<file path="config.mk">
export PLATFORM = asap7
export DESIGN_NAME = hazard_ctrl_flat
export DESIGN_NICKNAME = d
export VERILOG_FILES = /design/src/rtl/hazard_ctrl_if.sv /design/src/rtl/hazard_ctrl.sv /design/src/flat_wrapper.sv
export SDC_FILE = /design/constraint.sdc
export NUM_CORES = 1
export LEC_CHECK = 0
export CAP_MARGIN = 25
export CORE_ASPECT_RATIO = 0.6
export CORE_MARGIN = 1.5
export CORE_UTILIZATION = 30
export CORNER = BC
export CTS_CLUSTER_SIZE = 16
export DETAILED_ROUTE_END_ITERATION = 12
export DONT_BUFFER_PORTS = 1
export MAX_ROUTING_LAYER = M5
export PLACE_DENSITY = 0.5
export SYNTH_ARGS = -nofsm -noshare
export SYNTH_HDL_FRONTEND = slang
export SYNTH_SLANG_ARGS = --single-unit
</file>
<file path="constraint.sdc">
# times in ps, capacitances in fF
create_clock -name clk -period 310 [get_ports clk]
set_input_delay 46.5 -clock clk [delete_from_list [all_inputs] [get_ports clk]]
set_output_delay 46.5 -clock clk [all_outputs]
set_load 1 [all_outputs]
</file>
<file path="src/rtl/hazard_ctrl_if.sv">
// Hazard controller bundle: pipeline-side controls and status.
// Perf counter ports exist only when HAZ_PERF_CNT_EN is defined.
interface hazard_ctrl_if #(
  parameter int A_WIDTH = 5
`ifdef HAZ_PERF_CNT_EN
  ,
  parameter int CNT_W = 32
`endif
);
  logic [A_WIDTH-1:0] Rs1D, Rs2D;
  logic [A_WIDTH-1:0] Rs1E, Rs2E;
  logic [A_WIDTH-1:0] RdE, RdM, RdW;
  logic [1:0] ResultSrcE;
  logic RegWriteM, RegWriteW;
  logic PCSrcE;
  logic mem_req, mem_ready;
  logic StallF, StallD, StallE, StallM;
  logic FlushD, FlushE, FlushW;
  logic [1:0] ForwardAE, ForwardBE;
  logic mem_timeout;
`ifdef HAZ_PERF_CNT_EN
  logic [CNT_W-1:0] stall_cycles;
  logic [CNT_W-1:0] flush_events;
`endif

`ifdef HAZ_PERF_CNT_EN
  modport master (
    output Rs1D, Rs2D, Rs1E, Rs2E,
    output RdE, RdM, RdW, ResultSrcE,
    output RegWriteM, RegWriteW, PCSrcE,
    output mem_req, mem_ready,
    input  StallF, StallD, StallE, StallM,
    input  FlushD, FlushE, FlushW,
    input  ForwardAE, ForwardBE,
    input  mem_timeout,
    input  stall_cycles, flush_events
  );
  modport slave (
    input  Rs1D, Rs2D, Rs1E, Rs2E,
    input  RdE, RdM, RdW, ResultSrcE,
    input  RegWriteM, RegWriteW, PCSrcE,
    input  mem_req, mem_ready,
    output StallF, StallD, StallE, StallM,
    output FlushD, FlushE, FlushW,
    output ForwardAE, ForwardBE,
    output mem_timeout,
    output stall_cycles, flush_events
  );
`else
  modport master (
    output Rs1D, Rs2D, Rs1E, Rs2E,
    output RdE, RdM, RdW, ResultSrcE,
    output RegWriteM, RegWriteW, PCSrcE,
    output mem_req, mem_ready,
    input  StallF, StallD, StallE, StallM,
    input  FlushD, FlushE, FlushW,
    input  ForwardAE, ForwardBE,
    input  mem_timeout
  );
  modport slave (
    input  Rs1D, Rs2D, Rs1E, Rs2E,
    input  RdE, RdM, RdW, ResultSrcE,
    input  RegWriteM, RegWriteW, PCSrcE,
    input  mem_req, mem_ready,
    output StallF, StallD, StallE, StallM,
    output FlushD, FlushE, FlushW,
    output ForwardAE, ForwardBE,
    output mem_timeout
  );
`endif
endinterface

</file>
<file path="src/rtl/hazard_ctrl.sv">
// RV32I 5-stage stall/flush/forward sequencer with memory-wait watchdog.
// Optional HAZ_PERF_CNT_EN adds stall_cycles / flush_events counters.
module hazard_ctrl #(
  parameter int A_WIDTH     = 5,
  parameter int TO_W        = 8,
  parameter int MEM_TIMEOUT = 200
`ifdef HAZ_PERF_CNT_EN
  ,
  parameter int CNT_W       = 32
`endif
) (
  input  logic          clk,
  input  logic          rst,
  hazard_ctrl_if.slave  hz
);

  typedef enum logic [1:0] {
    RUN,
    MEM_WAIT,
    ERR
  } state_e;

  state_e state_q, state_d;
  logic [TO_W-1:0] cnt_q, cnt_d;
  logic tmo_q, tmo_d;
  logic lwstall, memwait, run_ev, hold;

  function automatic logic [1:0] fwd_sel(
    input logic [A_WIDTH-1:0] rs
  );
    if (hz.RegWriteM && |hz.RdM &&
        hz.RdM == rs)
      return 2'b10;
    else if (hz.RegWriteW && |hz.RdW &&
             hz.RdW == rs)
      return 2'b01;
    else
      return 2'b00;
  endfunction

  assign memwait = hz.mem_req && !hz.mem_ready;
  assign lwstall = hz.ResultSrcE == 2'b01 &&
                   |hz.RdE &&
                   (hz.RdE == hz.Rs1D ||
                    hz.RdE == hz.Rs2D);

  always_comb begin
    state_d = state_q;
    cnt_d   = cnt_q;
    tmo_d   = tmo_q;
    run_ev  = 1'b0;
    hold    = 1'b0;
    unique case (state_q)
      RUN: begin
        if (memwait) begin
          hold    = 1'b1;
          state_d = MEM_WAIT;
          cnt_d   = TO_W'(1);
        end else begin
          run_ev = 1'b1;
        end
      end
      MEM_WAIT: begin
        if (memwait) begin
          hold = 1'b1;
          if (cnt_q == TO_W'(MEM_TIMEOUT)) begin
            state_d = ERR;
            tmo_d   = 1'b1;
          end else if (cnt_q != '1) begin
            cnt_d = cnt_q + 1'b1;
          end
        end else begin
          // mem_ready or a dropped req both release
          run_ev  = 1'b1;
          state_d = RUN;
          cnt_d   = '0;
        end
      end
      ERR:     hold = 1'b1;
      default: state_d = RUN;
    endcase
  end

  always_comb begin
    hz.StallF    = 1'b0;
    hz.StallD    = 1'b0;
    hz.StallE    = 1'b0;
    hz.StallM    = 1'b0;
    hz.FlushD    = 1'b0;
    hz.FlushE    = 1'b0;
    hz.FlushW    = 1'b0;
    hz.ForwardAE = fwd_sel(hz.Rs1E);
    hz.ForwardBE = fwd_sel(hz.Rs2E);
    if (rst) begin
      hz.FlushD    = 1'b1;
      hz.FlushE    = 1'b1;
      hz.FlushW    = 1'b1;
      hz.ForwardAE = 2'b00;
      hz.ForwardBE = 2'b00;
    end else if (hold) begin
      hz.StallF = 1'b1;
      hz.StallD = 1'b1;
      hz.StallE = 1'b1;
      hz.StallM = 1'b1;
      hz.FlushW = 1'b1;
    end else if (run_ev) begin
      if (hz.PCSrcE) begin
        hz.FlushD = 1'b1;
        hz.FlushE = 1'b1;
      end else if (lwstall) begin
        hz.StallF = 1'b1;
        hz.StallD = 1'b1;
        hz.FlushE = 1'b1;
      end
    end
  end

  always_ff @(posedge clk) begin
    if (rst) begin
      state_q <= RUN;
      cnt_q   <= '0;
      tmo_q   <= 1'b0;
    end else begin
      state_q <= state_d;
      cnt_q   <= cnt_d;
      tmo_q   <= tmo_d;
    end
  end

  assign hz.mem_timeout = tmo_q;

`ifdef HAZ_PERF_CNT_EN
  logic [CNT_W-1:0] stc_q, fle_q;

  always_ff @(posedge clk) begin
    if (rst) begin
      stc_q <= '0;
      fle_q <= '0;
    end else begin
      if (hz.StallF) stc_q <= stc_q + 1'b1;
      if (hz.FlushE) fle_q <= fle_q + 1'b1;
    end
  end

  assign hz.stall_cycles = stc_q;
  assign hz.flush_events = fle_q;
`endif

endmodule
</file>
<file path="src/flat_wrapper.sv">
// flat-port wrapper written by rule: the top's interface ports become plain ports
module hazard_ctrl_flat 
#(
  parameter int A_WIDTH     = 5,
  parameter int TO_W        = 8,
  parameter int MEM_TIMEOUT = 200

)
  (clk, rst, hz_Rs1D, hz_Rs2D, hz_Rs1E, hz_Rs2E, hz_RdE, hz_RdM, hz_RdW, hz_ResultSrcE, hz_RegWriteM, hz_RegWriteW, hz_PCSrcE, hz_mem_req, hz_mem_ready, hz_StallF, hz_StallD, hz_StallE, hz_StallM, hz_FlushD, hz_FlushE, hz_FlushW, hz_ForwardAE, hz_ForwardBE, hz_mem_timeout);
  hazard_ctrl_if #(.A_WIDTH(A_WIDTH)) hz_i ();
  input  logic clk;
  input  logic rst;
  input wire logic [$bits(hz_i.Rs1D)-1:0] hz_Rs1D;
  input wire logic [$bits(hz_i.Rs2D)-1:0] hz_Rs2D;
  input wire logic [$bits(hz_i.Rs1E)-1:0] hz_Rs1E;
  input wire logic [$bits(hz_i.Rs2E)-1:0] hz_Rs2E;
  input wire logic [$bits(hz_i.RdE)-1:0] hz_RdE;
  input wire logic [$bits(hz_i.RdM)-1:0] hz_RdM;
  input wire logic [$bits(hz_i.RdW)-1:0] hz_RdW;
  input wire logic [$bits(hz_i.ResultSrcE)-1:0] hz_ResultSrcE;
  input wire logic [$bits(hz_i.RegWriteM)-1:0] hz_RegWriteM;
  input wire logic [$bits(hz_i.RegWriteW)-1:0] hz_RegWriteW;
  input wire logic [$bits(hz_i.PCSrcE)-1:0] hz_PCSrcE;
  input wire logic [$bits(hz_i.mem_req)-1:0] hz_mem_req;
  input wire logic [$bits(hz_i.mem_ready)-1:0] hz_mem_ready;
  output wire logic [$bits(hz_i.StallF)-1:0] hz_StallF;
  output wire logic [$bits(hz_i.StallD)-1:0] hz_StallD;
  output wire logic [$bits(hz_i.StallE)-1:0] hz_StallE;
  output wire logic [$bits(hz_i.StallM)-1:0] hz_StallM;
  output wire logic [$bits(hz_i.FlushD)-1:0] hz_FlushD;
  output wire logic [$bits(hz_i.FlushE)-1:0] hz_FlushE;
  output wire logic [$bits(hz_i.FlushW)-1:0] hz_FlushW;
  output wire logic [$bits(hz_i.ForwardAE)-1:0] hz_ForwardAE;
  output wire logic [$bits(hz_i.ForwardBE)-1:0] hz_ForwardBE;
  output wire logic [$bits(hz_i.mem_timeout)-1:0] hz_mem_timeout;
  assign hz_i.Rs1D = hz_Rs1D;
  assign hz_i.Rs2D = hz_Rs2D;
  assign hz_i.Rs1E = hz_Rs1E;
  assign hz_i.Rs2E = hz_Rs2E;
  assign hz_i.RdE = hz_RdE;
  assign hz_i.RdM = hz_RdM;
  assign hz_i.RdW = hz_RdW;
  assign hz_i.ResultSrcE = hz_ResultSrcE;
  assign hz_i.RegWriteM = hz_RegWriteM;
  assign hz_i.RegWriteW = hz_RegWriteW;
  assign hz_i.PCSrcE = hz_PCSrcE;
  assign hz_i.mem_req = hz_mem_req;
  assign hz_i.mem_ready = hz_mem_ready;
  assign hz_StallF = hz_i.StallF;
  assign hz_StallD = hz_i.StallD;
  assign hz_StallE = hz_i.StallE;
  assign hz_StallM = hz_i.StallM;
  assign hz_FlushD = hz_i.FlushD;
  assign hz_FlushE = hz_i.FlushE;
  assign hz_FlushW = hz_i.FlushW;
  assign hz_ForwardAE = hz_i.ForwardAE;
  assign hz_ForwardBE = hz_i.ForwardBE;
  assign hz_mem_timeout = hz_i.mem_timeout;
  hazard_ctrl #(.A_WIDTH(A_WIDTH), .TO_W(TO_W), .MEM_TIMEOUT(MEM_TIMEOUT)) u_core (.clk(clk), .rst(rst), .hz(hz_i));
endmodule
</file>
==> summary.txt, run 1 <==
Status
  – Status: finished clean

Route
  – Routed vias/inst: 7.040
  – Routed WL per cell: 2.192 microns
  – Via count: approximately 1200
  – Final ANT Viol Nets: 0
  – Routed WL: 388 microns
  – DR iter-0 viols: 14
  – # DRC: 0
  – Drt pass-1 iters: 2

Cells and area
  – Layout Utilization: 32.83%
  – Non-Filler Instances: roughly 180
  – Final net count: between 150 and 200
  – Antenna cells: 0
  – Area delta synth->final: 5.436%
  – Ratio of cells with drive above 1 in the final layout: 44.44%
  – Fillers: 263

Synthesis
  – Ranking of synthesized cells by area: XNOR2x2, DFFHQNx1, XOR2x2
  – Register bit total from synthesis: 11
  – Top post-synthesis cells by count: XNOR2x2, INVx1, DFFHQNx1, XOR2x2, OA21x2
  – Syn_nets: 181
  – Syn Std Cell Area: 17.16 sq um
  – Largest area contributor in the netlist: XNOR2x2
  – Syn avg cell area: 0.1253 sq um
  – Sequential fraction of the synthesis area: a little under a fifth
  – Distinct cells, synth: 27
  – Most frequent cell after synthesis: XNOR2x2
  – Primary FF master, synth: DFFHQNx1
  – Post-Synthesis Cells: between 100 and 150
  – Ys Warns: 1
  – Synth top area share: 19.63%
  – Post-synth ARST share: 0%

Global routing
  – Total global routing overflow: 0
  – Vias in the first global route: 1206
  – First-pass GRT wire length: 592 microns
  – Largest net degree at the start of global routing: 11
  – Gr usage total: around 5.3%

Place
  – Placed cell count: 173
  – DP HPWL: ~350 microns
  – IO buf count: 0
  – Setup WS pre-CTS: roughly 98 ps
  – RePlAce Congestion: 0.6222

Setup path
  – Crit end category: output port
  – CP Max Fanout: 10
  – Crit path launch type: register
  – Reg2reg setup slack: 104 ps
  – WP data required: 264 ps
  – Worst setup path class: reg2out
  – Worst EP arrival: 174 ps
  – CP Cell Sequence: AND3x1 -> AO21x1 -> AO32x1
  – Worst reg2reg endpoint: u_core.cnt_q[3]
  – Slowest cell on the critical path: DFFHQNx1
  – Reg2Reg Depth: 5
  – Worst path max stage delay: 51 ps
  – Worst flop-to-flop path startpoint: u_core.cnt_q[0]

Timing
  – RSZ-0062 raised after global routing: no
  – Worst slew margin: 79.00%
  – Setup TNS: 0 ps
  – Post-route setup slack: 89.82 ps
  – Period minus WS final: 220.2 ps
  – Setup Skew: 1.742 ps
  – Hold WS: 8.775 ps
  – Final hold vios: 0
  – Fin crit share: 71.03%
  – Final Max Tran Viols: 0
  – Final setup fails: 0
  – Slew @ Worst Pin: around 67 ps
  – Fmax: 4.542 GHz

Clocking
  – CTS max path bufs: 2
  – CTS tree: done
  – Cts repair resizes: 0
  – Setup bufs post-CTS: 0
  – # clock sinks: 11
  – CTS Hold Bufs: 0
  – CTS H-tree depth: 1
  – Root buf cell: BUFx2
  – Clock-pin slew on the worst setup and hold paths: around 16 ps
  – Clock Latency Late Sink: 30 ps
  – Total CTS buffers: 3

Floorplan
  – Core ar.: 55.11 sq um
  – Die area: 113.1 sq um
  – Die W: roughly 13 microns
  – Rows: 21
  – # IOs: 56
  – Die Ht: 8.858 microns
  – Initial core utilization: 31.14%

Pwr
  – Switching fraction of total power: a little under a quarter
  – Sw Pwr: 0.03126 mW
  – Worst VDD drop: ~0.0018 V
  – Pleak: about 13 nW
  – Logic pwr share: just over 30%
  – Reg power frac: 42.4%
  – Clock share of power: 27.4%
  – Internal power: 0.09926 mW
  – Pwr dens: 7214 mW/mm^2

Hold path
  – HP Start: rst
  – Worst Hold End: u_core.hz.mem_timeout
  – Worst hold-check path type: in2reg
  – Hold path depth: 1

Flow run
  – Maxcap violations: 0
[flip-flops by register name (all words and copies together), names as in the netlist]
name                   flops
u_core.cnt_q               8
u_core.state_q             2
u_core.hz.mem_timeout      1
[worst max-delay path by stage]
stage,startpoint,to,slack (ps),cells after the start
after floorplan,rst,hz_ForwardAE[0],109,5
after global placement,u_core.cnt_q[0],u_core.cnt_q[3],102,5
after detailed placement,u_core.cnt_q[0],u_core.cnt_q[3],98,5
after CTS,u_core.state_q[1],hz_StallF,90,3
after global routing,u_core.state_q[1],hz_StallF,80,3
final,u_core.state_q[1],hz_StallF,90,3
[layout by cell type, fill, tap and decap left out, types with 2 or more instances in the layout]
cell type,netlist,routed
OA211x2,5,5
OA21x2,9,9
OR2x2,2,2
NAND2x1,4,4
XOR2x2,11,11
OR3x1,4,4
AND4x1,5,5
AND5x1,3,3
BUFx2,4,4
AND3x1,7,7
AO21x1,6,6
AND2x2,5,5
DFFHQNx1,11,11
NOR2x1,5,5
XNOR2x2,21,21
OR5x1,3,3
INVx1,15,15
OR4x1,4,4
AOI21x1,4,4
[per-stage QoR]
step,power [mW],area (sq um)
final,0.1305,18.09
after global routing,0.1342,18.09
after CTS,0.1312,18.09
after detailed placement,0.09667,17.80
after global placement,0.09626,17.80
after floorplan,0.09703,17.16
[per-layer routing]
layer,global-route usage [%],wire length (microns)
M7,-,0
M6,-,0
M5,2.379,47
M4,3.343,65
M3,6.502,144
M2,8.209,130
[kinds of logic after synthesis]
logic type / count (synthesis) / share of synthesized area [%]
AOI/OAI and AO/OA: 28 / 17.76
and+or+nand+nor: 45 / 26.42
DFF: 11 / 18.69
xor gates and xnor gates: 32 / 29.91
buffers and inverters: 21 / 7.222
[final cells by class]
type	instances	area (sq um)	share of cell area, %
well taps	42	1.225	6.769
flip-flops and latches	11	3.208	17.73
multi-input cells	105	12.71	70.27
inverters	15	0.6561	3.626
clock buffers	4	0.2916	1.612
[power by group through the flow]
stage                     sequential, mW  clock, mW  combinational [mW]
after global routing              0.0553     0.0381              0.0408
after detailed placement          0.0572          0              0.0395
after floorplan                   0.0564          0              0.0407
final                             0.0553     0.0358              0.0394
after global placement            0.0571          0              0.0391
after CTS                         0.0553     0.0364              0.0396
[worst max-delay path: cells and delay by family (launching register included)]
| kind | cells | cell delay (ps) |
|---|---|---|
| AO/OA/AOI/OAI | 2 | 47 |
| flip-flops | 1 | 51 |
| AND/OR/NAND/NOR | 1 | 44 |
Power figures use the tool's default switching activity.
==> inputs of run 2 (changes only) <==
==> constraint.sdc (replaced) <==
# times in ps, capacitances in fF
create_clock -name clk -period 210 [get_ports clk]
set_input_delay 31.5 -clock clk [delete_from_list [all_inputs] [get_ports clk]]
set_output_delay 31.5 -clock clk [all_outputs]
set_load 1 [all_outputs]
==> summary.txt, run 2 (synthesized netlist as in run 1, its figures left out) <==
Status
  – Status: finished clean

Clocking
  – Clock Latency Late Sink: roughly 30 ps
  – Total CTS buffers: 3
  – Root buf cell: BUFx2
  – CTS tree: done
  – # clock sinks: 11
  – CTS H-tree depth: 1
  – Clock-pin slew on the worst setup and hold paths: ~15 ps
  – CTS max path bufs: 2
  – Setup bufs post-CTS: 0

Setup path
  – WP data required: 179 ps
  – Largest delay share family, worst path: compound AO/OA/AOI/OAI gates
  – Worst setup path class: reg2out
  – CP bufs+invs: 1
  – Slowest cell on the critical path: DFFHQNx1
  – Worst flop-to-flop path startpoint: u_core.cnt_q[0]
  – Worst EP arrival: between 150 and 200 ps
  – Reg2Reg Depth: 6
  – Reg2reg setup slack: 22 ps
  – Crit end category: output port
  – Worst path max stage delay: 40 ps
  – CP Cell Sequence: BUFx3 -> AND3x2 -> AO21x1 -> AO32x1
  – Worst reg2reg endpoint: u_core.cnt_q[3]
  – Crit path launch type: register
  – CP Max Fanout: 10

Cells and area
  – Final net count: 187
  – Fin area: 18.71 sq um
  – Max reg flops: 8
  – Commonest non-fill, non-tap cells in the layout: XNOR2x2, INVx1, XOR2x2, DFFHQNx1, OA21x2
  – Antenna cells: 0
  – Fillers: 235
  – Ratio of cells with drive above 1 in the final layout: 47.89%
  – Non-Filler Instances: 184
  – Area delta synth->final: 9.004%
  – Commonest non-fill, non-tap cell in the layout: XNOR2x2
  – Largest reg by FF count: u_core.cnt_q

Route
  – DR iter-0 viols: 22
  – Routed WL per cell: 2.196 microns
  – Drt pass-1 iters: 3
  – Routed vias/inst: slightly below 7
  – # DRC: 0
  – Routed WL: 404 microns
  – Via count: 1249
  – Final ANT Viol Nets: 0

Global routing
  – Vias in the first global route: around 1200
  – Total global routing overflow: 0
  – Gr usage total: between 5 and 6%
  – First-pass GRT wire length: between 600 and 700 microns
  – Largest net degree at the start of global routing: 11

Floorplan
  – Die Ht: slightly below 9 microns
  – Initial core utilization: 31.14%
  – Core ar.: 55.11 sq um
  – Die area: about 110 sq um
  – Rows: 21
  – # IOs: 56
  – Die W: approximately 13 microns

Place
  – RePlAce Congestion: 0.6317
  – DP HPWL: between 300 and 400 microns
  – IO buf count: 0
  – Area after DPL: 18.33 sq um
  – Setup WS pre-CTS: 16.88 ps
  – Placed cell count: 179

Timing
  – RSZ-0062 raised after global routing: no
  – Worst slew margin: 79.73%
  – Fmax: 5.083 GHz
  – Period minus WS final: 196.7 ps
  – Post-route setup slack: ~13 ps
  – Setup TNS: 0 ps
  – Slew @ Worst Pin: 64.87 ps
  – Fin crit share: 93.68%
  – Setup Skew: 1.526 ps
  – Final hold vios: 0
  – Final Max Tran Viols: 0
  – Final setup fails: 0

Hold path
  – HP Start: rst
  – Worst Hold End: u_core.hz.mem_timeout
  – Hold path depth: 2
  – Worst hold-check path type: in2reg

Pwr
  – Pwr dens: 10390 mW/mm^2
  – Worst VDD drop: 0.002192 V
  – Pleak: 13.44 nW

Flow run
  – Maxcap violations: 0
==> run 2: cell count changes in the layout (fill, tap and decap cells not counted) <==
cell    change
AND3x1      -1
BUFx3       +6
BUFx2       +1
AND3x2      +1
==> run 2: final cells by class <==
| type | instances | area [sq um] | share of cell area (%) |
|---|---|---|---|
| clock buffer | 4 | 0.2916 | 1.559 |
| inverter | 15 | 0.6561 | 3.507 |
| multi-input combinational | 105 | 12.73 | 68.04 |
| sequential | 11 | 3.208 | 17.15 |
| tap | 42 | 1.225 | 6.547 |
| timing repair buffer | 7 | 0.5978 | 3.196 |
==> run 2: report_power, final <==
group / switching (mW) / total (mW) / internal, mW
logic: 0.0183 / 0.0615 / 0.0432
registers: 0.000752 / 0.0806 / 0.0798
clock network: 0.0269 / 0.0522 / 0.0253
total: 0.0460 / 0.194 / 0.148
==> run 2: layer usage <==
metal / track usage [%] / wire [microns]
M7: - / 0
M6: - / 0
M5: 2.714 / 51
M4: 3.273 / 66
M3: 6.336 / 140
M2: 8.741 / 146
==> run 2: worst max path at each step <==
stage                       from              end  slack (ps)  cells after the start
6_report       u_core.state_q[1]        hz_StallF          13                      4
4_1_cts        u_core.state_q[1]        hz_StallF           4                      4
3_3_place_gp     u_core.cnt_q[0]  u_core.cnt_q[3]          21                      6
3_5_place_dp     u_core.cnt_q[0]  u_core.cnt_q[3]          17                      6
2_1_floorplan    u_core.cnt_q[1]  u_core.cnt_q[3]          25                      6
5_1_grt        u_core.state_q[1]        hz_StallF           7                      4
==> run 2: what timing repair did <==
action,CTS,global route
hold endpoints to repair,2,0
hold buffers,1,0
endpoints found under the setup margin,0,2
gates resized for setup,0,1
==> run 2: metrics by stage <==
step | util (%) | hold WS, ps | power (mW)
after floorplan | - | 35.37 | 0.1432
after global routing | 33.94 | 8.733 | 0.1999
after CTS | 33.92 | 9.452 | 0.1956
after detailed placement | 33.25 | 27.94 | 0.1441
after global placement | 33.25 | 27.63 | 0.1437
final | 33.94 | 8.919 | 0.1943
==> inputs of run 3 (changes only) <==
--- a/config.mk
+++ b/config.mk
@@ -10,9 +10,12 @@
 export CORE_MARGIN = 1.5
 export CORE_UTILIZATION = 30
 export CORNER = BC
+export CTS_BUF_LIST = BUFx8_ASAP7_75t_R
+export CTS_CLUSTER_DIAMETER = 8
 export CTS_CLUSTER_SIZE = 16
 export DETAILED_ROUTE_END_ITERATION = 12
 export DONT_BUFFER_PORTS = 1
+export GPL_TIMING_DRIVEN = 0
 export MAX_ROUTING_LAYER = M5
 export PLACE_DENSITY = 0.5
 export SYNTH_ARGS = -nofsm -noshare
==> summary.txt, run 3 (synthesized netlist as in run 1, its figures left out) <==
Status
  – Status: finished clean

Timing
  – Final Max Tran Viols: 0
  – Slew @ Worst Pin: 54.89 ps
  – Setup TNS: 0 ps
  – Fin crit share: 97.10%
  – Worst slew margin: between 80% and 90%
  – Final hold vios: 0
  – Final setup fails: 0
  – Fmax: just under 5 GHz
  – RSZ-0062 raised after global routing: no
  – Setup Skew: around 1.2 ps
  – Period minus WS final: 203.9 ps

Setup path
  – Worst flop-to-flop path startpoint: u_core.cnt_q[1]
  – Worst setup path class: reg2out
  – Worst EP arrival: ~170 ps
  – CP Max Fanout: 10
  – Crit path from: u_core.state_q[1]
  – WP data required: 179 ps
  – Crit path launch type: register
  – Crit end category: output port

Flow run
  – Maxcap violations: 0

Clocking
  – Total CTS buffers: 3
  – # clock sinks: 11
  – CTS max path bufs: 2
  – Root buf cell: BUFx8
  – Clock Latency Late Sink: 33 ps
  – Clock-pin slew on the worst setup and hold paths: 9 ps
  – CTS tree: done
  – CTS H-tree depth: 1
  – CTS Hold Bufs: 0

Floorplan
  – Rows: 21
  – Die W: 12.76 microns
  – Die Ht: roughly 8.9 microns
  – Die area: roughly 110 sq um
  – # IOs: 56
  – Core ar.: roughly 55 sq um
  – Initial core utilization: roughly 31%

Pwr
  – Pleak: 14.03 nW
  – Pwr dens: 12530 mW/mm^2
  – Worst VDD drop: 0.004256 V

Place
  – Area after DPL: 18.39 sq um
  – IO buf count: 0
  – DP HPWL: 352.3 microns
  – RePlAce Congestion: between 0.6 and 0.7

Route
  – Routed WL per cell: 2.179 microns
  – Drt pass-1 iters: 4
  – Via count: 1264
  – DR iter-0 viols: 19
  – # DRC: 0
  – Final ANT Viol Nets: 0
  – Routed vias/inst: 6.870
  – Routed WL: 401 microns

Cells and area
  – Commonest non-fill, non-tap cells in the layout: XNOR2x2, INVx1, XOR2x2
  – Layout Utilization: 34.81%
  – Commonest non-fill, non-tap cell in the layout: XNOR2x2
  – FF/Latch Area: 3.222 sq um
  – Fillers: ~260
  – Final net count: about 190
  – Antenna cells: 0
  – Area occupied by multi-input gates: 12.83 sq um
  – Ratio of cells with drive above 1 in the final layout: 47.89%
  – Fin area: 19.19 sq um
  – Max reg flops: 8
  – Largest reg by FF count: u_core.cnt_q
  – Area delta synth->final: 11.81%

Hold path
  – Worst hold-check path type: in2reg
  – HP Start: rst

Global routing
  – Total global routing overflow: 0
  – Gr usage total: 5.642%
  – Largest net degree at the start of global routing: 11
  – First-pass GRT wire length: 626 microns
  – Vias in the first global route: between 1000 and 1500
==> run 3: cell count changes in the layout (fill, tap and decap cells not counted), sizes merged <==
cell  before  now
BUF       11   10
INV       15   16
==> run 3: final timing paths <==
| check | slack [ps] | end | depth (start not counted) |
|---|---|---|---|
| max reg2reg | 24 | u_core.cnt_q[3] | 6 |
| max | 6 | hz_StallF | 4 |
| min | 17 | u_core.hz.mem_timeout | 2 |
| min reg2reg | 37 | u_core.hz.mem_timeout | 1 |
==> run 3: routing by layer <==
metal	wire [microns]	vias to the layer above	global-route usage (%)
M7	0	-	-
M6	0	0	-
M5	60	0	3.197
M4	56	43	3.099
M3	142	101	6.862
M2	141	630	8.573
M1	-	490	-
==> run 3: timing repair <==
item,in CTS,in global routing
resized for setup,3,0
setup buffers,0,2
pin swaps,0,0
hold endpoints to repair,0,0
endpoints found under the setup margin,2,1
==> run 3: worst max-delay path, stage by stage, from the launching register on <==
cell      delay, ps
DFFHQNx2         47
AND3x4           27
AO21x1           21
AO32x1           27
BUFx2            16
==> run 3: layout make-up <==
type                            count  area share (%)
Inverter                           15           3.419
Clock buffer                        3           2.736
Sequential cell                    11           16.79
Multi-Input combinational cell    105           66.87
Buffer                              5           2.660
Timing Repair Buffer                2          0.9119
Tap cell                           42           6.383
Clock inverter                      1          0.2280
==> run 3: metrics by stage <==
step / worst slack (ps) / hold slack [ps] / total power, mW / instances
after floorplan: 25.45 / 35.37 / 0.1432 / 137
after global placement: 18.57 / 36.62 / 0.1463 / 179
after detailed placement: 18.47 / 37.16 / 0.1468 / 179
after CTS: 1.323 / 17.61 / 0.2428 / 182
after global routing: 2.456 / 18.46 / 0.2473 / 184
final: 6.098 / 17.42 / 0.2404 / 184
==> run 3: where the power goes <==
group / switching [mW] / internal, mW
clock network: 0.0300 / 0.0656
logic: 0.0198 / 0.0438
registers: 0.000697 / 0.0806
total: 0.0505 / 0.190
